$ cat src/rtl/alu_sequencer_if.sv
// rtl/alu_sequencer_if.sv - instruction, config, debug and write-back bundle for alu_sequencer
interface alu_sequencer_if;
  logic        instr_valid;
  logic [31:0] instr;
  logic        instr_ready;
  logic        cfg_we;
  logic [4:0]  cfg_addr;
  logic [31:0] cfg_data;
  logic [4:0]  dbg_addr;
  logic [31:0] dbg_data;
  logic        wb_en;
  logic [4:0]  wb_addr;
  logic [31:0] wb_data;
  logic        illegal;
  logic        busy;
  logic [15:0] retired;

  modport master (
    output instr_valid, instr, cfg_we, cfg_addr, cfg_data, dbg_addr,
    input  instr_ready, dbg_data, wb_en, wb_addr, wb_data, illegal, busy, retired
  );

  modport slave (
    input  instr_valid, instr, cfg_we, cfg_addr, cfg_data, dbg_addr,
    output instr_ready, dbg_data, wb_en, wb_addr, wb_data, illegal, busy, retired
  );
endinterface

$ cat src/rtl/alu_sequencer.sv
// rtl/alu_sequencer.sv - four-state R-type ALU sequencer over a 32x32 register file
module alu_sequencer #(
  parameter int unsigned ZERO_REG_RO = 1
) (
  input  logic           clk,
  input  logic           rst,
  alu_sequencer_if.slave bus
);
  localparam bit ZRO = (ZERO_REG_RO != 0);

  typedef enum logic [1:0] {IDLE, READ, EXEC, WB} state_t;

  state_t      state_q;
  logic [31:0] instr_q;
  logic [31:0] a_q, b_q;
  logic [31:0] regs_q [32];
  logic        wb_en_q, illegal_q;
  logic [4:0]  wb_addr_q;
  logic [31:0] wb_data_q;
  logic [15:0] retired_q;

  logic [5:0]  opcode, funct;
  logic [4:0]  rs, rt, rd, shamt;
  logic [31:0] rs_val, rt_val;
  logic [31:0] result_d;
  logic        illegal_d;

  assign opcode = instr_q[31:26];
  assign rs     = instr_q[25:21];
  assign rt     = instr_q[20:16];
  assign rd     = instr_q[15:11];
  assign shamt  = instr_q[10:6];
  assign funct  = instr_q[5:0];

  // r0 reads are forced to zero explicitly so the guarantee does not rest on reset alone
  assign rs_val       = (ZRO && rs == 5'd0) ? 32'd0 : regs_q[rs];
  assign rt_val       = (ZRO && rt == 5'd0) ? 32'd0 : regs_q[rt];
  assign bus.dbg_data = (ZRO && bus.dbg_addr == 5'd0) ? 32'd0 : regs_q[bus.dbg_addr];

  always_comb begin
    result_d  = 32'd0;
    illegal_d = 1'b1;
    if (opcode == 6'd0) begin
      case (funct)
        6'b100000: begin result_d = a_q + b_q;    illegal_d = 1'b0; end
        6'b100010: begin result_d = a_q - b_q;    illegal_d = 1'b0; end
        6'b000010: begin result_d = b_q >> shamt; illegal_d = 1'b0; end
        default:   begin result_d = 32'd0;        illegal_d = 1'b1; end
      endcase
    end
  end

  always_ff @(posedge clk) begin
    if (rst) begin
      state_q   <= IDLE;
      instr_q   <= 32'd0;
      a_q       <= 32'd0;
      b_q       <= 32'd0;
      wb_en_q   <= 1'b0;
      illegal_q <= 1'b0;
      wb_addr_q <= 5'd0;
      wb_data_q <= 32'd0;
      retired_q <= 16'd0;
      for (int i = 0; i < 32; i++) regs_q[i] <= 32'd0;
    end else begin
      wb_en_q   <= 1'b0;
      illegal_q <= 1'b0;
      case (state_q)
        IDLE: begin
          if (bus.cfg_we && !(ZRO && bus.cfg_addr == 5'd0))
            regs_q[bus.cfg_addr] <= bus.cfg_data;
          if (bus.instr_valid) begin
            instr_q <= bus.instr;
            state_q <= READ;
          end
        end
        READ: begin
          a_q     <= rs_val;
          b_q     <= rt_val;
          state_q <= EXEC;
        end
        EXEC: begin
          // wb_data_q doubles as the result register
          wb_en_q   <= 1'b1;
          illegal_q <= illegal_d;
          wb_addr_q <= rd;
          wb_data_q <= result_d;
          state_q   <= WB;
        end
        WB: begin
          if (!(ZRO && wb_addr_q == 5'd0))
            regs_q[wb_addr_q] <= wb_data_q;
          retired_q <= retired_q + 16'd1;
          state_q   <= IDLE;
        end
        default: state_q <= IDLE;
      endcase
    end
  end

  assign bus.instr_ready = (state_q == IDLE);
  assign bus.busy        = (state_q != IDLE);
  assign bus.wb_en       = wb_en_q;
  assign bus.illegal     = illegal_q;
  assign bus.wb_addr     = wb_addr_q;
  assign bus.wb_data     = wb_data_q;
  assign bus.retired     = retired_q;
endmodule

$ cat src/flat_wrapper.sv
// flat-port wrapper written by rule: the top's interface ports become plain ports
module alu_sequencer_flat 
#(
  parameter int unsigned ZERO_REG_RO = 1
)
  (clk, rst, bus_instr_valid, bus_instr, bus_cfg_we, bus_cfg_addr, bus_cfg_data, bus_dbg_addr, bus_instr_ready, bus_dbg_data, bus_wb_en, bus_wb_addr, bus_wb_data, bus_illegal, bus_busy, bus_retired);
  alu_sequencer_if bus_i ();
  input  logic clk;
  input  logic rst;
  input wire logic [$bits(bus_i.instr_valid)-1:0] bus_instr_valid;
  input wire logic [$bits(bus_i.instr)-1:0] bus_instr;
  input wire logic [$bits(bus_i.cfg_we)-1:0] bus_cfg_we;
  input wire logic [$bits(bus_i.cfg_addr)-1:0] bus_cfg_addr;
  input wire logic [$bits(bus_i.cfg_data)-1:0] bus_cfg_data;
  input wire logic [$bits(bus_i.dbg_addr)-1:0] bus_dbg_addr;
  output wire logic [$bits(bus_i.instr_ready)-1:0] bus_instr_ready;
  output wire logic [$bits(bus_i.dbg_data)-1:0] bus_dbg_data;
  output wire logic [$bits(bus_i.wb_en)-1:0] bus_wb_en;
  output wire logic [$bits(bus_i.wb_addr)-1:0] bus_wb_addr;
  output wire logic [$bits(bus_i.wb_data)-1:0] bus_wb_data;
  output wire logic [$bits(bus_i.illegal)-1:0] bus_illegal;
  output wire logic [$bits(bus_i.busy)-1:0] bus_busy;
  output wire logic [$bits(bus_i.retired)-1:0] bus_retired;
  assign bus_i.instr_valid = bus_instr_valid;
  assign bus_i.instr = bus_instr;
  assign bus_i.cfg_we = bus_cfg_we;
  assign bus_i.cfg_addr = bus_cfg_addr;
  assign bus_i.cfg_data = bus_cfg_data;
  assign bus_i.dbg_addr = bus_dbg_addr;
  assign bus_instr_ready = bus_i.instr_ready;
  assign bus_dbg_data = bus_i.dbg_data;
  assign bus_wb_en = bus_i.wb_en;
  assign bus_wb_addr = bus_i.wb_addr;
  assign bus_wb_data = bus_i.wb_data;
  assign bus_illegal = bus_i.illegal;
  assign bus_busy = bus_i.busy;
  assign bus_retired = bus_i.retired;
  alu_sequencer #(.ZERO_REG_RO(ZERO_REG_RO)) u_core (.clk(clk), .rst(rst), .bus(bus_i));
endmodule
$ cat config.mk
export PLATFORM = ihp-sg13g2
export DESIGN_NAME = alu_sequencer_flat
export DESIGN_NICKNAME = d
export VERILOG_FILES = /design/src/rtl/alu_sequencer_if.sv /design/src/rtl/alu_sequencer.sv /design/src/flat_wrapper.sv
export SDC_FILE = /design/constraint.sdc
export NUM_CORES = 2
export LEC_CHECK = 0
export BUFFER_PORTS_ARGS = -buffer_cell sg13g2_buf_2
export CAP_MARGIN = 20
export CORE_ASPECT_RATIO = 0.7
export CORE_MARGIN = 20
export CORE_UTILIZATION = 50
export CTS_CLUSTER_SIZE = 6
export DETAILED_ROUTE_END_ITERATION = 10
export PLACE_DENSITY_LB_ADDON = 0.2
export SLEW_MARGIN = 25
export SYNTH_ARGS = -nofsm -noshare
export SYNTH_HDL_FRONTEND = slang
export SYNTH_SLANG_ARGS = --single-unit
$ cat constraint.sdc
create_clock -name clk -period 2.8 [get_ports clk]
set_clock_uncertainty 0.2 [all_clocks]
set_input_delay 0.28 -clock clk [delete_from_list [all_inputs] [get_ports clk]]
set_output_delay 0.28 -clock clk [all_outputs]
set_load 0.02 [all_outputs]
Word-level counts from Yosys, hierarchy flattened
Memories as Yosys holds them, arrays and structs flattened. A register that Yosys moved wholly into a read port is not among the register bits.
Index checks and enable logic that the tools add are counted.
{ "totals": {"ff_bits": 153, "mem_bits_rw": 1024, "in_bits": 78, "mem_count": 1} }
{ "op_classes": {"add_sub_neg": 3, "eq_ne": 7, "shifts": 1, "n_mux": 30, "bitwise_logic": 1, "n_reduce_logical": 15} }
{ "memory_table": {"columns": ["name", "depth", "width", "read_ports", "rd_ports_with_merged_regs", "wr", "line_no", "source"], "rows": [
  ["u_core.regs_q", 32, 32, 3, 2, 32, "alu_sequencer.sv:16", "logic [31:0] regs_q [32];"]
]} }
{ "op_table": {"columns": ["op", "n"], "rows": [
  ["32-bit two-way mux", 6],
  ["32-bit case mux with 3 select lines", 1],
  ["32-bit OR reduction", 2],
  ["32-bit adder", 1],
  ["32-bit by 5-bit >> shifter with 32-bit output", 1],
  ["32-bit subtractor", 1],
  ["5-bit two-way mux", 6],
  ["5-bit logical NOT", 5],
  ["16-bit by 1-bit adder with 16-bit output (second input constant)", 1],
  ["1-bit two-way mux", 15],
  ["6-bit equality test (second input constant)", 2],
  ["2-bit case mux with 4 select lines", 1],
  ["6-bit by 2-bit equality test with 1-bit output (second input constant)", 1],
  ["6-bit logical NOT", 1],
  ["2-bit equality test (second input constant)", 2],
  ["3-bit OR reduction", 1],
  ["2-bit by 1-bit equality test with 1-bit output (second input constant)", 1],
  ["2-bit logical NOT", 1],
  ["2-bit two-way mux", 1],
  ["2-bit inequality test (second input constant)", 1],
  ["2-bit AND reduction", 1],
  ["2-bit nonzero test", 1],
  ["2-bit OR reduction", 1],
  ["1-bit logical AND", 1],
  ["2 further kinds", 2]
]} }

Longest topological paths before layout
{ "depth": {"word_depth": 10, "mapped_depth": 23, "depth_no_buf": 14} }

Least setup slack after synthesis
Ideal clock, no wire load.
{ "synth_path": {"path_kind": "register -> register", "start": "register u_core.b_q[4]", "end": "register u_core.wb_data_q[31], in the netlist u_core.bus.wb_data[31]", "setup_ps": 119, "arrival_ps": 2648, "t_required_ps": 2481, "slack_ps": -167, "stages_incl_launch_ff": 24, "n_path_buf": 9, "synth_period_minus_slack_ps": 2967, "path_cell_list": "dfrbpq_1 buf_16 nor4_2 buf_8 nand4_1 buf_4 a221oi_1 buf_4 or2_2 buf_8 a221oi_1 or4_1 buf_4 or3_1 a21o_1 buf_4 a21o_1 buf_8 and4_2 buf_8 nor4_2 nor4_2 or4_1 nand3_1"} }
{ "synth_between": {"elab_chain_len": 3, "word_cells_on_any_way": 5} }
{ "synth_rtl": {"columns": ["item", "line_no", "source"], "rows": [
  ["start, declared", "alu_sequencer.sv:15", "logic [31:0] a_q, b_q;"],
  ["start signal, assigned", "alu_sequencer.sv:79", "b_q <= rt_val;"],
  ["32-bit subtractor, or another cell as far along", "alu_sequencer.sv:46", "6'b100010: begin result_d = a_q - b_q; illegal_d = 1'b0; end"],
  ["32-bit case mux with 3 select lines (*)", "alu_sequencer.sv:44", "case (funct)"],
  ["32-bit two-way mux (*)", "alu_sequencer.sv:43", "if (opcode == 6'd0) begin"],
  ["end signal, assigned", "alu_sequencer.sv:87", "wb_data_q <= result_d;"],
  ["end, declared", "alu_sequencer.sv:19", "logic [31:0] wb_data_q;"]
]} }
Every way passes the cells marked *; elsewhere a longest branch is shown, timed or not.
A chain may end at the register's enable or synchronous reset.

Final worst setup path
{ "layout_path": {"start": "register u_core.b_q[6]", "end": "register u_core.wb_data_q[10], in the netlist u_core.bus.wb_data[10]"} }
Same word-level chain as after synthesis.

==> implementation parameters <==
Parameter                              Value

Synthesis
  Synth cell types    41
  Mean instance size in the synthesized netlist    18.5 um^2
  Primary flip-flop cell chosen by synthesis mapping    sg13g2_dfrbpq_1
  Area contributors post-synth    sg13g2_dfrbpq_1, sg13g2_mux4_1, sg13g2_buf_1, sg13g2_nand3b_1, sg13g2_o21ai_1
  Post-synthesis instance area    146000 um^2
  Share of the yosys chip area belonging to registers    38.8%
  Cell taking the most area after synthesis    sg13g2_dfrbpq_1
  Number of synthesis warnings    1
  Count leader, synth    sg13g2_buf_1
  Gate count of the mapped netlist    7860
  Share of the synthesized area in the top cell type    38.8%
  Ranking of synthesized cells by instance count    sg13g2_buf_1, sg13g2_dfrbpq_1, sg13g2_o21ai_1
  Yosys reg bits    1155

Finish
  Nets@finish    9065
  Area growth from synthesis to layout    13.7%
  Fraction of layout instances using a drive strength above 1    10.3%
  Finished Cell Area    166000 um^2
  Area used by multi-input combinational logic    73100 um^2
  Total area of sequential cells    56600 um^2
  Fill count    14576

STA
  Final Slew Violations    0
  Max-fanout violation count    2
  Highest clock rate    348 MHz
  Final Hold Vio Count    0
  RSZ-0062 raised after global routing    yes
  Slew margin rel.    59.6%
  Ratio of final minimum period to clock period    103%
  Slew at the pin closest to its max-slew limit    1.01 ns
  Clock period minus final worst setup slack    2.88 ns
  Setup violators final    4
  Post-route setup TNS    -0.204 ns
  Worst setup slack after layout    -0.0773 ns

Critical path
  Worst reg2reg path depth    26
  Reg2Reg Launch Point    u_core.b_q[6]
  WP data arrival    3.01 ns
  R2r endpoint    u_core.bus.wb_data[10]
  Endpoint class of the critical path    flip-flop
  Element type at the critical path start    flip-flop
  Worst path max stage delay    0.22 ns
  Dominant cell type by count on the critical path    sg13g2_buf_1
  Required time of the critical path    2.93 ns
  Critical setup path kind    reg -> reg
  Worst-path cell with the longest stage delay    sg13g2_a221oi_1
  Startpoint of the most critical setup path    u_core.b_q[6]
  Worst-case register-to-register setup slack    -0.08 ns
  Maximum net fanout on the critical path    5

Floorplan
  Tap Cells    0
  Starting density of the core    50.7%
  Core box area    288000 um^2
  Die area    337000 um^2
  Height of the chip    492 um
  Width of the die    685 um
  Standard-cell row count    118
  Count of pins on the block boundary    167

Worst hold path
  Hold-critical path depth    2
  Path type of the worst min-delay path    reg -> reg
  Sink of the worst hold path    u_core.bus.wb_addr[0]
  Hold_sp    u_core.instr_q[11]

Detailed routing
  1st-iter DRT viols    4544
  Via total after detailed routing    64755
  Routed Metal2 length    180000 um
  Detail-routed net length per standard cell    43.3 um
  Routed vias/inst    7.20
  Wire length after detailed routing    390000 um
  Final routed DRC violation total    0
  Wire length on Metal4    19400 um
  Post-detailed-route count of antenna-violating nets    0
  Total Metal3 wirelength after detailed routing    189000 um
  First-pass detailed-route iteration total    6

Power
  Pleak    8650 nW
  Power per standard cell area    276 nW/um^2
  Switching Fraction    17.7%
  Part of the power in combinational logic    9.8%
  IR drop worst, VDD    11200 uV
  Share of power burned in registers    49.5%
  Clock network power share    40.8%
  Internal power    37.7 mW
  Switching power total    8.10 mW

Place
  Gpl congestion    0.535
  Post-place setup slack    -0.165 ns
  Placement-stage cell area    153000 um^2
  Post-detailed-placement half-perimeter wirelength    302000 um
  Number of buffers inserted by port buffering    166

Clock tree
  Clk sink count    1155
  CTS tree    done
  Reg clk slew, reported paths    0.03 ns
  H-tree levels    5
  Source-to-sink clock delay at the later pin of the worst-skew pair    0.46 ns
  Root buffer cell    sg13g2_buf_16
  Number of buffers between clock root and the deepest sink    4
  CTS Buf Count    242

Global route
  Pin count of the biggest net entering global routing    17
  GRT overflow    0
  Total track usage    14.4%
  Global-route wire length before repair    554000 um
  Vias in the first global route    64976
  Number of antenna violations at the first check in global routing    6

Status
  Failing checks    fanout limit, setup timing
  Run status    finished, violations left

Job
  Max-cap violations    0
worst max path at each step:
| stage | to | slack [ns] | cells after the start |
|---|---|---|---|
| final | u_core.bus.wb_data[10] | -0.08 | 26 |
| after floorplan | u_core.bus.wb_data[31] | -0.11 | 23 |
| after global placement | u_core.bus.wb_data[31] | -0.20 | 17 |
| after detailed placement | u_core.bus.wb_data[31] | -0.16 | 17 |
| after global routing | u_core.bus.wb_data[10] | -0.26 | 26 |
| after CTS | u_core.bus.wb_data[31] | -0.07 | 18 |
cell families (layout without fill, tap and decap cells):
group	Yosys count	count (layout)	share of synthesized area (%)
flops	1155	1155	38.8
simple gates	1760	1760	13.2
compound gates	1602	1602	10.4
mux	1119	1119	25.5
xor+xnor	97	97	0.966
other cells	1	1163	0.00498
buf+inv	2126	2104	11.1
per-layer routing:
metal / share of wire (%) / global-route usage [%] / vias to the layer above
Metal4: 5.0 / 0.633 / 67
Metal3: 49 / 25.5 / 2379
Metal1: - / - / 30803
Metal2: 46 / 31.7 / 31506
Metal5: 0.27 / 0.0932 / -
final cells by class:
| class | instances | area share (%) |
|---|---|---|
| diodes | 8 | 0.0263 |
| clock buffers | 249 | 6.69 |
| inverters | 146 | 0.480 |
| multi-input cells | 4578 | 44.1 |
| flip-flops and latches | 1155 | 34.2 |
| tie cells | 1155 | 5.06 |
| repair buffers | 1709 | 9.47 |
power by group through the flow:
stage | Clock (mW) | Combinational [mW] | Sequential, mW
3_3_place_gp | 0 | 4.27 | 22.8
5_1_grt | 19.3 | 4.66 | 22.7
2_1_floorplan | 0 | 3.40 | 22.7
6_report | 18.7 | 4.47 | 22.7
4_1_cts | 18.6 | 4.36 | 22.7
3_5_place_dp | 0 | 4.30 | 22.8
flip-flops by register name (all words and copies together) (netlist names), 2 cells and up, named ones only:
name,cells
u_core.bus.wb_data,32
u_core.instr_q,32
u_core.bus.retired,16
u_core.bus.wb_addr,5
u_core.a_q,32
u_core.state_q,2
u_core.regs_q,992
u_core.b_q,32
what timing repair did:
| action | in CTS | in global routing |
|---|---|---|
| endpoints found under the setup margin | 44 | 352 |
| endpoints found under the hold margin | 79 | 1 |
| pin swaps | 10 | 48 |
| resized for setup | 11 | 60 |
| setup buffers | 10 | 33 |
| hold buffers | 49 | 1 |
through the flow:
step                      hold slack [ns]  instances  total power [mW]  util [%]
after detailed placement           0.0880       8652              27.1      53.3
final                              0.0869       9000              45.8      57.6
after floorplan                    0.0733       9014              26.1         -
after CTS                         0.00131       8960              45.7      57.4
after global routing               0.0492       8992              46.6      57.6
after global placement             0.0822       8652              27.1      53.3
cell usage in the layout (no fill, tap or decap), types with 10 or more instances in the layout:
cell	n
sg13g2_a22oi_1	221
sg13g2_o21ai_1	1133
sg13g2_xnor2_1	75
sg13g2_nand2_1	211
sg13g2_buf_4	85
sg13g2_nor2_1	205
sg13g2_dlygate4sd3_1	50
sg13g2_a21oi_1	185
sg13g2_mux4_1	845
sg13g2_mux2_1	273
sg13g2_dfrbpq_1	1151
sg13g2_nor4_1	15
sg13g2_a21o_1	10
sg13g2_tiehi	1155
sg13g2_nand3_1	27
sg13g2_and2_1	59
sg13g2_xor2_1	22
sg13g2_buf_8	85
sg13g2_nor3_1	52
sg13g2_nor2b_1	39
sg13g2_buf_16	244
sg13g2_buf_1	1049
sg13g2_a221oi_1	36
sg13g2_or2_1	26
sg13g2_inv_1	146
sg13g2_buf_2	445
sg13g2_nand3b_1	1001
sg13g2_nand4_1	18
sg13g2_a21oi_2	15
sg13g2_nand2b_1	32
critical path: cells and delay by family, from the launching register on:
family / cells / cell delay, ns
AO/OA/AOI/OAI: 3 / 0.45
XOR/XNOR: 2 / 0.21
buffers and inverters: 18 / 1.37
flip-flops: 1 / 0.18
AND/OR/NAND/NOR: 3 / 0.33
Note: power is estimated with default switching activity, not from simulation.
